$ cat src/rtl/imem_fetch_ctrl_if.sv
// Fetch-side bundle: address/data to the combinational imem plus the instr handshake to decode.
// No storage; no latency.
// Backpressure is carried by instr_ready against instr_valid.
interface imem_fetch_ctrl_if #(
    parameter int n = 32,
    parameter int r = 6
);
    logic [r-1:0] imem_addr;
    logic [n-1:0] imem_data;
    logic [n-1:0] instr;
    logic [r-1:0] instr_pc;
    logic         instr_valid;
    logic         instr_ready;

    modport master (
        output imem_addr,
        input  imem_data,
        output instr,
        output instr_pc,
        output instr_valid,
        input  instr_ready
    );

    modport slave (
        input  imem_addr,
        output imem_data,
        input  instr,
        input  instr_pc,
        input  instr_valid,
        output instr_ready
    );
endinterface

$ cat src/rtl/imem_fetch_ctrl.sv
// Fetch sequencer: owns pc, reads combinational imem, registers instr for decode (optional FETCH_PERF_CNT_EN counters).
// Latency: address presented in cycle k appears on instr in cycle k+1.
// Backpressure: instr_valid && !instr_ready holds instr, instr_pc and pc.
module imem_fetch_ctrl #(
    parameter int           n         = 32,
    parameter int           r         = 6,
    parameter logic [r-1:0] LAST_ADDR = {r{1'b1}}
) (
    input  logic             clk,
    input  logic             rst_n,
    input  logic             start,
    input  logic [r-1:0]     start_addr,
    input  logic             halt,
    input  logic             br_valid,
    input  logic [r-1:0]     br_target,
    output logic             busy,
    output logic             done,
`ifdef FETCH_PERF_CNT_EN
    output logic [31:0]      fetch_count,
    output logic [15:0]      flush_count,
`endif
    imem_fetch_ctrl_if.master bus
);
    typedef enum logic [1:0] {IDLE, FETCH, DRAIN, DONE} state_t;

    state_t       state, state_nxt;
    logic [r-1:0] pc, pc_nxt;
    logic         valid_nxt;
    logic         fire;
    logic         redirect;
    logic         launch;

    always_comb begin
        state_nxt = state;
        pc_nxt    = pc;
        valid_nxt = bus.instr_valid;
        fire      = 1'b0;
        redirect  = 1'b0;
        launch    = 1'b0;
        case (state)
            IDLE: begin
                if (start) begin
                    launch    = 1'b1;
                    pc_nxt    = start_addr;
                    state_nxt = FETCH;
                end
            end
            FETCH: begin
                if (br_valid) begin
                    redirect = 1'b1;
                end else if (halt) begin
                    state_nxt = DRAIN;
                    if (bus.instr_ready) valid_nxt = 1'b0;
                end else if (!bus.instr_valid || bus.instr_ready) begin
                    fire      = 1'b1;
                    valid_nxt = 1'b1;
                    // Last word: stop here rather than wrap pc back to 0.
                    if (pc == LAST_ADDR) state_nxt = DRAIN;
                    else                 pc_nxt    = pc + 1'b1;
                end
            end
            DRAIN: begin
                if (br_valid) begin
                    redirect = 1'b1;
                end else begin
                    if (bus.instr_ready) valid_nxt = 1'b0;
                    if (!bus.instr_valid || bus.instr_ready) state_nxt = DONE;
                end
            end
            DONE: begin
                if (br_valid) begin
                    redirect = 1'b1;
                end else if (start) begin
                    launch    = 1'b1;
                    pc_nxt    = start_addr;
                    state_nxt = FETCH;
                end
            end
            default: state_nxt = IDLE;
        endcase
        // A redirect flushes whatever is pending, even if decode is taking it this cycle.
        if (redirect) begin
            pc_nxt    = br_target;
            valid_nxt = 1'b0;
            state_nxt = FETCH;
        end
    end

    always_ff @(posedge clk or negedge rst_n) begin
        if (!rst_n) state <= IDLE;
        else        state <= state_nxt;
    end

    always_ff @(posedge clk or negedge rst_n) begin
        if (!rst_n) begin
            pc              <= '0;
            bus.instr       <= '0;
            bus.instr_pc    <= '0;
            bus.instr_valid <= 1'b0;
        end else begin
            pc              <= pc_nxt;
            bus.instr_valid <= valid_nxt;
            if (fire) begin
                bus.instr    <= bus.imem_data;
                bus.instr_pc <= pc;
            end
        end
    end

    assign bus.imem_addr = pc;
    assign busy          = (state == FETCH) || (state == DRAIN);
    assign done          = (state == DONE);

`ifdef FETCH_PERF_CNT_EN
    always_ff @(posedge clk or negedge rst_n) begin
        if (!rst_n) begin
            fetch_count <= '0;
            flush_count <= '0;
        end else if (launch) begin
            fetch_count <= '0;
            flush_count <= '0;
        end else begin
            if (fire && fetch_count != '1) fetch_count <= fetch_count + 32'd1;
            if (redirect && bus.instr_valid && flush_count != '1)
                flush_count <= flush_count + 16'd1;
        end
    end
`endif
endmodule

$ cat src/flat_wrapper.sv
// flat-port wrapper written by rule: the top's interface ports become plain ports
module imem_fetch_ctrl_flat 
#(
    parameter int           n         = 32,
    parameter int           r         = 6,
    parameter logic [r-1:0] LAST_ADDR = {r{1'b1}}
)
  (clk, rst_n, start, start_addr, halt, br_valid, br_target, busy, done, bus_imem_addr, bus_imem_data, bus_instr, bus_instr_pc, bus_instr_valid, bus_instr_ready);
  imem_fetch_ctrl_if #(.n(n), .r(r)) bus_i ();
  input  logic clk;
  input  logic rst_n;
  input  logic start;
  input  logic [r-1:0] start_addr;
  input  logic halt;
  input  logic br_valid;
  input  logic [r-1:0] br_target;
  output logic busy;
  output logic done;
  output wire logic [$bits(bus_i.imem_addr)-1:0] bus_imem_addr;
  input wire logic [$bits(bus_i.imem_data)-1:0] bus_imem_data;
  output wire logic [$bits(bus_i.instr)-1:0] bus_instr;
  output wire logic [$bits(bus_i.instr_pc)-1:0] bus_instr_pc;
  output wire logic [$bits(bus_i.instr_valid)-1:0] bus_instr_valid;
  input wire logic [$bits(bus_i.instr_ready)-1:0] bus_instr_ready;
  assign bus_imem_addr = bus_i.imem_addr;
  assign bus_i.imem_data = bus_imem_data;
  assign bus_instr = bus_i.instr;
  assign bus_instr_pc = bus_i.instr_pc;
  assign bus_instr_valid = bus_i.instr_valid;
  assign bus_i.instr_ready = bus_instr_ready;
  imem_fetch_ctrl #(.n(n), .r(r), .LAST_ADDR(LAST_ADDR)) u_core (.clk(clk), .rst_n(rst_n), .start(start), .start_addr(start_addr), .halt(halt), .br_valid(br_valid), .br_target(br_target), .busy(busy), .done(done), .bus(bus_i));
endmodule
$ cat config.mk
export PLATFORM = ihp-sg13g2
export DESIGN_NAME = imem_fetch_ctrl_flat
export DESIGN_NICKNAME = d
export VERILOG_FILES = /design/src/rtl/imem_fetch_ctrl_if.sv /design/src/rtl/imem_fetch_ctrl.sv /design/src/flat_wrapper.sv
export SDC_FILE = /design/constraint.sdc
export NUM_CORES = 1
export LEC_CHECK = 0
export ABC_AREA = 1
export BUFFER_PORTS_ARGS = -buffer_cell sg13g2_buf_2
export CORE_UTILIZATION = 40
export DETAILED_ROUTE_END_ITERATION = 16
export PLACE_DENSITY = 0.73
export SETUP_SLACK_MARGIN = 0.3
export SLEW_MARGIN = 10
export SYNTH_ARGS = -nofsm -noshare
export SYNTH_HDL_FRONTEND = slang
export SYNTH_SLANG_ARGS = --single-unit
export TNS_END_PERCENT = 30
$ cat constraint.sdc
create_clock -name clk -period 2 [get_ports clk]
set_input_delay 0.1 -clock clk [delete_from_list [all_inputs] [get_ports clk]]
set_output_delay 0.1 -clock clk [all_outputs]
set_load 0.02 [all_outputs]
Word-level counts from Yosys, hierarchy flattened. Index checks and enable logic that the tools add are counted.

Bits in registers: 47. Output and inout bits: 47.

Reduce and logical (&&, ||, !) cells: 10. Add/sub/neg operators: 1. Muxes and demuxes: 31. Equality and inequality tests: 13.

Operators with widths (count): $mux W6 (7); $mux W2 (9); $pmux W6 S3 (1); $ne A3 B2 Y1 const B (5); $mux W1 (12); $reduce_and A6 Y1 (2); $ne A4 B2 Y1 const B (2); $pmux W2 S4 (1); $add A6 B1 Y6 const B (1); $eq A6 B6 Y1 const B (1); $ne A3 B1 Y1 const B (2); $eq A2 B2 Y1 const B (2); $reduce_and A4 Y1 (1); $reduce_bool A4 Y1 (1); $reduce_bool A3 Y1 (1); $reduce_or A3 Y1 (1); $eq A2 B1 Y1 const B (1); $logic_not A2 Y1 (1); $logic_or A1 B1 Y1 (2); $pmux W1 S2 (1); $logic_not A1 Y1 (1).

Depth between registers and ports, before layout. Gate-level depths: netlist of run 1.

Depth in word-level cells: 7. Depth in mapped cells: 10. Depth with buffers taken out: 10.

Worst setup path before layout of run 1. OpenSTA, ideal clock, no wires.

Kind: reg2reg. From: reg u_core.pc[1] (netlist: u_core.bus.imem_addr[1]). To: reg u_core.pc[1] (netlist: u_core.bus.imem_addr[1]). Setup time: 0.126 ns. Stages on the path, launching flop included: 8. Path slack: 0.977 ns. Data arrival time: 0.897 ns. Cells stage by stage: dfrbpq_1 -> nand2_2 -> nor2b_2 -> nand4_1 -> nand2_1 -> nand2_2 -> nor2_1 -> a21oi_1.

Longest elaborated chain between the ends: 7. Elaborated cells on any way between the ends: 12. Classes of those cells: add/sub: 1; eq/ne: 2; mux: 8; reduce/logical: 1.

RTL lines: start: declaration (RTL line imem_fetch_ctrl.sv:27) `logic [r-1:0] pc, pc_nxt;`; start signal: assignment (RTL line imem_fetch_ctrl.sv:101) `pc <= pc_nxt;`; $add A6 B1 Y6 (RTL line imem_fetch_ctrl.sv:59) `else pc_nxt = pc + 1'b1;`; $mux W6 (RTL line imem_fetch_ctrl.sv:58) `if (pc == LAST_ADDR) state_nxt = DRAIN;`; $mux W6 (RTL line imem_fetch_ctrl.sv:54) `end else if (!bus.instr_valid || bus.instr_ready) begin`; $mux W6 (RTL line imem_fetch_ctrl.sv:51) `end else if (halt) begin`; $mux W6 (RTL line imem_fetch_ctrl.sv:49) `if (br_valid) begin`; $pmux W6 S3 (RTL line imem_fetch_ctrl.sv:40) `case (state)`; $mux W6 (RTL line imem_fetch_ctrl.sv:82) `if (redirect) begin`.

Several ways; a longest one is shown, not always the timed one. The select of a mux whose other input is x is not followed. A chain may end at the register's enable or synchronous reset.

Worst setup path after layout of run 1.
From: reg u_core.state[1]. To: reg u_core.bus.instr[21] (netlist name).

Longest elaborated chain between the ends: 2.

RTL lines: start: declaration (RTL line imem_fetch_ctrl.sv:26) `state_t state, state_nxt;`; start signal: assignment (RTL line imem_fetch_ctrl.sv:91) `else state <= state_nxt;`; $eq A2 B1 Y1 (RTL line imem_fetch_ctrl.sv:40); $mux W1 (RTL line imem_fetch_ctrl.sv:40).

Every way passes these cells.

==> qor.yml, run 1 <==
status:
  outcome: "completed"
timing:
  layout_setup_ws_ps: 745
  worst_slew_pin_slew_ps: 216
  drv_fanout: 0
  fin_crit_ps: 1260
  holdWs_ps: 61.2
  setup_violations: 0
  tns_ps: 0
  max_freq_mhz: 797
  finClkSkew_ps: 7.04
  finalHoldViolCount: 0
  rsz0062_at_grt: "no"
  fin_crit_sh: 0.628
  slew_viol_final: 0
  slew_headroom: 0.914
layout:
  seq_area_sq_um: 2300
  antenna_cells: 0
  final_common_cell: "buf_2"
  multi_input_area_sq_um: 1380
  final_nets: 361
  drive_gt1_frac: 0.371
  stdcell_count: 310
  area_growth_pct: 26.5
  final_cell_mix: "buf_2, dfrbpq_1, nand2_1"
  nFillCells: 536
route:
  wl_microns: 7910
  ant_nets: 0
  first_iter_violations: 96
  wire_per_inst_microns: 25.5
  avgViaCountPerCell: 5.29
  drc: 0
  firstDrtPassIters: 4
  vias: 1641
cts:
  cts_buffer_depth: 2
  cts_setup_buffers: 0
  clock_sinks: 47
  cts-root-buf: "buf_4"
  clk_latency_ps: 230
  cts_resized: 0
  clk_pin_slew_ps: 50
  htreeDepth: 3
  cts_hold_buf: 0
  cts_tree: "built"
  cts-buffers-inserted: 9
grt:
  grt_max_degree: 9
  track_usage: 0.0631
  grt_overflow_total: 0
  grt_pass1_wl_microns: 12200
  antenna_found_initial: 0
  grt_pass1_vias: 1826
setup_path:
  cp-end-kind: "flip-flop"
  timing.critical_path.arrival_ps: 1370
  required_ps: 2110
  cp_top_family: "buffers and inverters"
  setup.worst_path.class: "reg -> reg"
  cp_cell_sequence: "inv_4 -> nand2_2 -> nor2_2 -> nand2_2 -> buf_1 -> buf_1 -> mux2_2"
  crit_buf_inv: 3
  cp_slowest_cell: "dfrbpq_1"
  crit_fanout: 7
  slowest_delay_ps: 230
  cp-start-kind: "flip-flop"
power:
  p_leak_uw: 0.298
  ir_worst_vdd_mv: 6.24
  power.density_nw_per_um2: 773
synthesis:
  synth_top_area_frac: 0.593
  syn_inst: 192
  synth.area.top_cells: "dfrbpq_1, mux2_1, nand2_1"
  syn_nets: 242
  seq_area_frac_synth: 0.593
  avgSynthCellArea_sq_um: 20.2
  ys_seq_elements: 47
  synth_warnings: 1
  synth_area_sq_um: 3880
  netlist.top_cell.by_area: "dfrbpq_1"
  yosysUniqueCellTypes: 21
floorplanning:
  row_count: 25
  io_pins: 97
  tapCellCount: 0
  die_area_sq_um: 17800
  die_w_microns: 134
  core-area_sq_um: 9250
  start_util: 0.420
  die-height_microns: 134
flow_run:
  drv_cap: 0
placed_design:
  dp_cells: 300
  place_congestion: 0.515
  place_worst_setup_slack_ps: 734
  hpwl_microns: 6490
  numPortBuffers: 96
min_path:
  min_path_type: "in -> reg"
stage by stage:
stage	area, sq um	total power (uW)	utilization
2_1_floorplan	3880	2930	-
3_3_place_gp	4780	3460	0.516
3_5_place_dp	4780	3480	0.516
4_1_cts	4910	3850	0.531
5_1_grt	4910	4050	0.531
6_report	4910	3800	0.531
registers in the layout (all words and copies together) (netlist names):
signal                  count
u_core.state                2
u_core.bus.instr_pc         6
u_core.bus.imem_addr        6
u_core.bus.instr           32
u_core.bus.instr_valid      1
logic make-up after synthesis:
logic type / count (synthesis) / share of synthesized area
xor+xnor: 1 / 0.00374
flops: 47 / 0.593
buf+inv: 23 / 0.0528
simple gates: 64 / 0.135
mux: 34 / 0.160
compound gates: 23 / 0.0560
worst paths after layout:
kind | start | end | slack (ps) | cells after the start
worst max-delay path | u_core.state[1] | u_core.bus.instr[21] | 740 | 7
worst min-delay path | bus_imem_data[3] | u_core.bus.instr[3] | 60 | 2
worst max register to register | u_core.state[1] | u_core.bus.instr[21] | 740 | 7
worst min register to register | u_core.bus.instr_pc[3] | u_core.bus.instr_pc[3] | 300 | 2
max in group asynchronous | rst_n | u_core.bus.imem_addr[3] | 1290 | 4
min in group asynchronous | rst_n | u_core.bus.instr[0] | 90 | 1
where the power goes:
group | total, uW | internal, uW | switching [uW]
Sequential | 2090 | 1910 | 175
Combinational | 1350 | 612 | 734
Clock | 363 | 167 | 196
cell type report:
class                           count  area share
Clock buffer                        9      0.0266
Inverter                           18      0.0210
Timing Repair Buffer              113       0.203
Clock inverter                      1     0.00111
Sequential cell                    47       0.469
Multi-Input combinational cell    122       0.280
Yosys cell counts:
cell and count:
a21o_1 1, a21oi_1 9, a22oi_1 3, buf_1 1, buf_8 4, dfrbpq_1 47
inv_1 17, inv_4 1, mux2_1 32, mux2_2 2, nand2_1 33, nand2_2 4
nand2b_1 2, nand3_1 12, nand4_1 1, nor2_1 7, nor2_2 1, nor2b_1 3
nor2b_2 1, o21ai_1 10, xnor2_1 1
layer usage:
| metal | vias to the layer above | share of wire | wire, microns | global-route usage |
|---|---|---|---|---|
| Metal2 | 717 | 0.55 | 4340 | 0.155 |
| Metal1 | 916 | - | - | - |
| Metal3 | 8 | 0.45 | 3520 | 0.104 |
| Metal4 | 0 | 0.0056 | 44 | 0 |
| Metal5 | - | 0 | 0 | 0 |
(Power assumes the default switching activity.)
==> inputs of run 2 (changes only) <==
- ABC_AREA: 1 -> 0
- PLACE_DENSITY: 0.73 -> 0.76
- clock period: 2 -> 1.1 ns (I/O delays scaled with it)
==> run 2 against run 1 <==
Register-to-register slack got worse by 670 ps. Die area increased by 2.1%. Design area increased by 17%.
==> qor.yml, run 2 <==
power:
  p_leak_uw: 0.301  # +1.0%
  power.density_nw_per_um2: 1120  # +45%
  power.share.sequential: 0.546  # -0.004
  power.share.combinational: 0.338  # -0.016
  ir_worst_vdd_mv: 7.03  # +13%
  total_power_uw: 6420  # +69%
  p_sw_uw: 1690  # +53%
  pwr-share-clk: 0.116  # +0.021
  internal-power_uw: 4730  # +76%
  swShare: 0.263  # -0.0274
setup_path:
  crit_buf_inv: 1  # -2
  cp-end-kind: "flip-flop"
  cp-start-kind: "flip-flop"
  cp_cell_sequence: "nand2b_2 -> buf_1 -> o21ai_1 -> nand3b_1 -> nor2b_1 -> a22oi_1"
  timing.critical_path.arrival_ps: 1130  # -240 ps
  required_ps: 1210  # -900 ps
  cp_slowest_cell: "dfrbpq_2"
  setup.worst_path.class: "reg -> reg"
  crit_fanout: 6  # -1
  slowest_delay_ps: 200  # -30 ps
  path_depth: 6  # -1
  reg2regPathDepth: 6  # -1
  cp_top_family: "simple AND/OR/NAND/NOR gates"
flow_run:
  drv_cap: 0  # unchanged
layout:
  regMostFlops: "u_core.bus.instr"
  final_nets: 383  # +6.1%
  final_common_cell: "buf_2"
  antenna_cells: 0  # unchanged
  area_growth_pct: 43.5
  stdcell_count: 338  # +9.0%
  nFillCells: 505  # -5.8%
  fin_area_sq_um: 5730  # +17%
  largest_reg_flops: 32  # unchanged
  final_cell_mix: "buf_2, mux2_1, dfrbpq_1"
  drive_gt1_frac: 0.388  # +0.0166
timing:
  worst_slew_pin_slew_ps: 209  # -7.78 ps
  finClkSkew_ps: 4.12  # -2.92 ps
  drv_fanout: 0  # unchanged
  rsz0062_at_grt: "yes"
  setup_violations: 0  # unchanged
  layout_setup_ws_ps: 74.2  # -671 ps
  max_freq_mhz: 975  # +22%
  slew_headroom: 0.917  # +0.00310
  fin_crit_sh: 0.933  # +0.305
  fin_crit_ps: 1030  # -229 ps
  finalHoldViolCount: 0  # unchanged
  slew_viol_final: 0  # unchanged
synthesis:
  synth-simple-area-share: 0.0814  # -0.0532
  ys_seq_elements: 47  # unchanged
  avgSynthCellArea_sq_um: 22.6  # +12%
  seq_area_frac_synth: 0.577  # -0.0162
  yosysUniqueCellTypes: 25  # +19%
  synth_top_area_frac: 0.577  # -0.0162
  synth_comb_area_leader: "multiplexers"
  yosys-top-cells-count: "dfrbpq_1, mux2_1, o21ai_1"
  synth_ff_type: "dfrbpq_1"
  netlist.top_cell.by_area: "dfrbpq_1"
  synthMuxAreaShare: 0.214  # +0.0538
  syn_nets: 227  # -6.2%
  synth_warnings: 1  # unchanged
  synth_area_sq_um: 3990  # +2.8%
  synth-compound-area-share: 0.0786  # +0.0226
  synth.area.top_cells: "dfrbpq_1, mux2_1, o21ai_1"
  syn_inst: 177  # -7.8%
  synthXorXnorAreaFrac: 0.0109  # +0.00717
cts:
  clk_pin_slew_ps: 50  # about the same
  htreeDepth: 3  # unchanged
  cts_tree: "built"
  clock_sinks: 47  # unchanged
  cts_buffer_depth: 2  # unchanged
  cts-buffers-inserted: 9  # unchanged
  cts-root-buf: "buf_4"
  clk_latency_ps: 230  # about the same
min_path:
  min_path_type: "in -> reg"
  worstHoldPathCells: 2  # unchanged
grt:
  track_usage: 0.0629  # -0.000248
  grt_pass1_wl_microns: 12500  # +2.9%
  antenna_found_initial: 0  # unchanged
  grt_pass1_vias: 1925  # +5.4%
  grt_overflow_total: 0  # unchanged
  grt_max_degree: 9  # unchanged
floorplanning:
  die-height_microns: 135  # +1.0%
  tapCellCount: 0  # unchanged
  io_pins: 97  # unchanged
  start_util: 0.409  # -0.0108
  die_w_microns: 135  # +1.0%
  row_count: 26  # +4.0%
  die_area_sq_um: 18200  # +2.1%
  core-area_sq_um: 9770  # +5.5%
route:
  wl_metal2_microns: 4300  # -0.81%
  ant_nets: 0  # unchanged
  wl_metal3_microns: 4270  # +21%
  first_iter_violations: 80  # -17%
  wl_metal4_microns: 151  # +240%
  firstDrtPassIters: 4  # unchanged
  avgViaCountPerCell: 5.40  # +2.1%
  vias: 1826  # +11%
  highest_layer: "Metal4"
  wl_microns: 8730  # +10%
  wire_per_inst_microns: 25.8  # +1.2%
  drc: 0  # unchanged
placed_design:
  place_worst_setup_slack_ps: -55.0  # -789 ps
  placed_area_sq_um: 5020  # +5.1%
  hpwl_microns: 6500  # +0.14%
  numPortBuffers: 96  # unchanged
  dp_cells: 297  # -1.0%
  place_congestion: 0.536  # +4.0%
status:
  outcome: "completed"
-- run 2: changes by cell type after synthesis, moves of 3 or more --
| cell | before | now |
|---|---|---|
| nor3_1 | 0 | 3 |
| buf_2 | 0 | 3 |
| and3_1 | 0 | 3 |
| inv_1 | 17 | 5 |
| a221oi_1 | 0 | 5 |
| mux2_1 | 32 | 47 |
| nand2_1 | 33 | 8 |
| nand3_1 | 12 | 0 |
| nand2_2 | 4 | 0 |
-- run 2: repair_timing --
| item | CTS | global route |
|---|---|---|
| gates resized for setup | 9 | 12 |
| setup buffers | 6 | 1 |
| hold buffers | 1 | 17 |
| setup endpoints to repair | 49 | 52 |
| pin swaps | 3 | 2 |
| hold endpoints to repair | 1 | 17 |
-- run 2: worst reg2reg max path: stages, from the launching register on --
cell and delay, ps:
dfrbpq_2 200, nand2b_2 110, buf_1 140, o21ai_1 120
nand3b_1 150, nor2b_1 110, a22oi_1 80
-- run 2: final cells by class --
type | instances | area, sq um | share of cell area
multi-input cells | 116 | 1550 | 0.270
repair buffers | 154 | 1660 | 0.290
clock inverters | 1 | 5.44 | 0.000951
inverters | 5 | 29.0 | 0.00507
clock buffers | 15 | 174 | 0.0304
flip-flops and latches | 47 | 2310 | 0.404
-- run 2: layer usage --
layer,vias up,track usage
Metal2,820,0.145
Metal4,0,0
Metal3,20,0.110
Metal5,-,0
Metal1,986,-
-- run 2: power by group through the flow --
| stage | Sequential [uW] | Clock (uW) | Combinational [uW] |
|---|---|---|---|
| global placement | 3510 | 0 | 2030 |
| detailed placement | 3530 | 0 | 2040 |
| CTS | 3500 | 763 | 2100 |
| global route | 3560 | 837 | 2340 |
| finish | 3500 | 748 | 2170 |
| floorplan | 3940 | 0 | 762 |
-- run 2: logic make-up after synthesis --
family	after synthesis
mux	47
flops	47
simple gates	36
compound gates	30
buf+inv	14
xor+xnor	3
-- run 2: final timing paths --
| kind | startpoint | to | slack, ps |
|---|---|---|---|
| setup / recovery | u_core.state[1] | u_core.state[0] | 70 |
| hold / removal | bus_imem_data[8] | u_core.bus.instr[8] | 20 |
| setup reg to reg | u_core.state[1] | u_core.state[0] | 70 |
| hold reg to reg | u_core.bus.instr_pc[3] | u_core.bus.instr_pc[3] | 320 |
| max in group asynchronous | rst_n | u_core.bus.instr[1] | 670 |
| min in group asynchronous | rst_n | u_core.bus.instr[14] | 50 |
-- run 2: metrics by stage --
stage	util	hold WS, ps	TNS (ps)
2_1_floorplan	-	152	0
3_3_place_gp	0.514	243	-151
3_5_place_dp	0.514	244	-242
4_1_cts	0.547	3.26	0
5_1_grt	0.586	0.0854	0
6_report	0.586	15.4	0
==> inputs of run 3 (changes only) <==
- CORE_ASPECT_RATIO: default -> 0.5
==> run 3 against run 2 <==
The run now ends with setup timing unresolved. Clock skew fell by 0.66 ps. Sequential share of layout area fell by 0.66 points. First-iteration DRC count rose by 49%. Core utilization rose by 2.1 points. Routed wire length rose by 9.2%. Global-route usage rose by 0.42 points. Register-to-register slack got worse by 100 ps. Fmax fell by 8.9%. Design area rose by 1.6%. Critical path type unchanged.
==> qor.yml, run 3 (synthesis gave the netlist of run 2 again) <==
route:
  ant_nets: 0  # unchanged
  wl_microns: 9530  # +9.2%
  first_iter_violations: 119  # +49%
  avgViaCountPerCell: 5.72  # +5.9%
  wire_per_inst_microns: 29.0  # +12%
  firstDrtPassIters: 4  # unchanged
  drc: 0  # unchanged
  vias: 1883  # +3.1%
min_path:
  min_path_type: "in -> async"
timing:
  worst_slew_pin_slew_ps: 227  # +18.0 ps
  finClkSkew_ps: 3.46  # -0.656 ps
  slew_headroom: 0.910  # -0.00718
  finalHoldViolCount: 0  # unchanged
  setup_violations: 5  # +5
  rsz0062_at_grt: "yes"
  slew_viol_final: 0  # unchanged
  tns_ps: -89.8  # -89.8 ps
  max_freq_mhz: 888  # -8.9%
  fin_crit_ps: 1130  # +99.9 ps
  fin_crit_sh: 1.02  # +0.0908
  layout_setup_ws_ps: -25.7  # -99.9 ps
  drv_fanout: 0  # unchanged
  holdWs_ps: 69.3  # +53.8 ps
grt:
  antenna_found_initial: 0  # unchanged
  grt_max_degree: 9  # unchanged
  track_usage: 0.0671  # +0.00421
  grt_pass1_vias: 1992  # +3.5%
  grt_pass1_wl_microns: 14000  # +11%
  grt_overflow_total: 0  # unchanged
floorplanning:
  die-height_microns: 106  # -22%
  row_count: 18  # -31%
  die_w_microns: 176  # +31%
  die_area_sq_um: 18600  # +2.3%
  io_pins: 97  # unchanged
  start_util: 0.417  # +0.00837
  tapCellCount: 0  # unchanged
  core-area_sq_um: 9570  # -2.0%
power:
  power.density_nw_per_um2: 1200  # +6.8%
  ir_worst_vdd_mv: 4.93  # -30%
  p_leak_uw: 0.288  # -4.3%
layout:
  final_cell_mix: "buf_2, mux2_1, dfrbpq_1"
  largest_reg_flops: 32  # unchanged
  nFillCells: 480  # -5.0%
  final_nets: 374  # -2.3%
  final_common_cell: "buf_2"
  regMostFlops: "u_core.bus.instr"
  drive_gt1_frac: 0.435  # +0.0471
  antenna_cells: 0  # unchanged
  area_growth_pct: 45.7
placed_design:
  numPortBuffers: 96  # unchanged
  place_congestion: 0.523  # -2.3%
  place_worst_setup_slack_ps: 39.0  # +94.0 ps
  hpwl_microns: 7240  # +11%
cts:
  cts_tree: "built"
  cts-buffers-inserted: 9  # unchanged
  cts_hold_buf: 0  # -1
  cts-root-buf: "buf_8"
  clock_sinks: 47  # unchanged
  htreeDepth: 3  # unchanged
  clk_latency_ps: 170  # -60 ps
  cts_buffer_depth: 2  # unchanged
  clk_pin_slew_ps: 30  # -20 ps
setup_path:
  crit_fanout: 5  # -1
  cp_cell_sequence: "buf_8 -> buf_8 -> nor3_1 -> a21oi_1 -> o21ai_1 -> buf_2 -> mux2_1"
  cp_common_cell: "buf_8"
  cp_top_family: "buffers and inverters"
  setup.worst_path.class: "reg -> reg"
  cp-end-kind: "flip-flop"
  cp-start-kind: "flip-flop"
  regToRegEndpoint: "u_core.bus.imem_addr[3]"
  r2r_start: "u_core.state[1]"
  crit_buf_inv: 3  # +2
  required_ps: 1150  # -60 ps
  rrSetupSlack_ps: -30  # -100 ps
  timing.critical_path.arrival_ps: 1180  # +50 ps
  reg2regPathDepth: 7  # +1
  cp_slowest_cell: "nor3_1"
  slowest_delay_ps: 200  # about the same
status:
  outcome: "complete, but fails checks"
  violations: "setup timing"
flow_run:
  drv_cap: 0  # unchanged
run 3: cell count changes in the layout (fill, tap and decap cells not counted), moves of 2 or more:
cell,before,now
buf_8,2,25
dlygate4sd3_1,18,0
buf_4,10,2
buf_2,102,98
buf_1,33,31
run 3: per-stage QoR:
| step | area [sq um] | power, uW | instances | util |
|---|---|---|---|---|
| final | 5820 | 6970 | 329 | 0.608 |
| after global routing | 5820 | 7290 | 329 | 0.608 |
| after CTS | 5500 | 6810 | 320 | 0.574 |
| after detailed placement | 5050 | 5620 | 298 | 0.527 |
| after global placement | 5050 | 5550 | 298 | 0.527 |
| after floorplan | 4050 | 4710 | 177 | - |
run 3: repair_timing:
item                                   4_1_cts  5_1_grt
setup buffers                                6        9
resized for setup                           18       31
endpoints found under the hold margin        0        0
setup endpoints to repair                   48       49
pin swaps                                    6       12
gates cloned                                 0        0
run 3: layout make-up:
type,instances,area (sq um),share of cell area
Clock inverter,1,5.44,0.000936
Multi-Input combinational cell,116,1550,0.267
Timing Repair Buffer,145,1660,0.285
Inverter,5,32.7,0.00561
Clock buffer,15,256,0.0440
Sequential cell,47,2310,0.397
run 3: worst max-delay path by stage:
stage | end | depth (start not counted) | slack [ps] | startpoint
detailed placement | u_core.bus.imem_addr[5] | 5 | 40 | u_core.state[1]
CTS | u_core.bus.imem_addr[3] | 6 | 60 | u_core.bus.imem_addr[2]
global placement | u_core.bus.imem_addr[0] | 6 | 60 | u_core.bus.imem_addr[2]
floorplan | u_core.bus.imem_addr[3] | 6 | 7 | u_core.bus.imem_addr[1]
finish | u_core.bus.imem_addr[3] | 7 | -30 | u_core.state[1]
global route | u_core.bus.imem_addr[3] | 7 | -90 | u_core.state[1]
run 3: worst reg2reg max path, delay by kind of cell (launching register included):
kind / cells / stage delay (ps)
multiplexers: 1 / 180
buffers and inverters: 3 / 280
AND/OR/NAND/NOR: 1 / 200
flip-flops: 1 / 190
AO/OA/AOI/OAI: 2 / 160
run 3: where the power goes:
group / internal, uW / switching (uW)
registers: 3280 / 252
logic: 1200 / 1140
clock network: 665 / 437
total: 5140 / 1830
run 3: per-layer routing:
layer | wire length, microns | up-vias | GRT usage | part of all wire
Metal3 | 3350 | 29 | 0.0866 | 0.35
Metal1 | - | 974 | - | -
Metal5 | 0 | - | 0 | 0
Metal2 | 6040 | 880 | 0.197 | 0.63
Metal4 | 141 | 0 | 0.000254 | 0.015
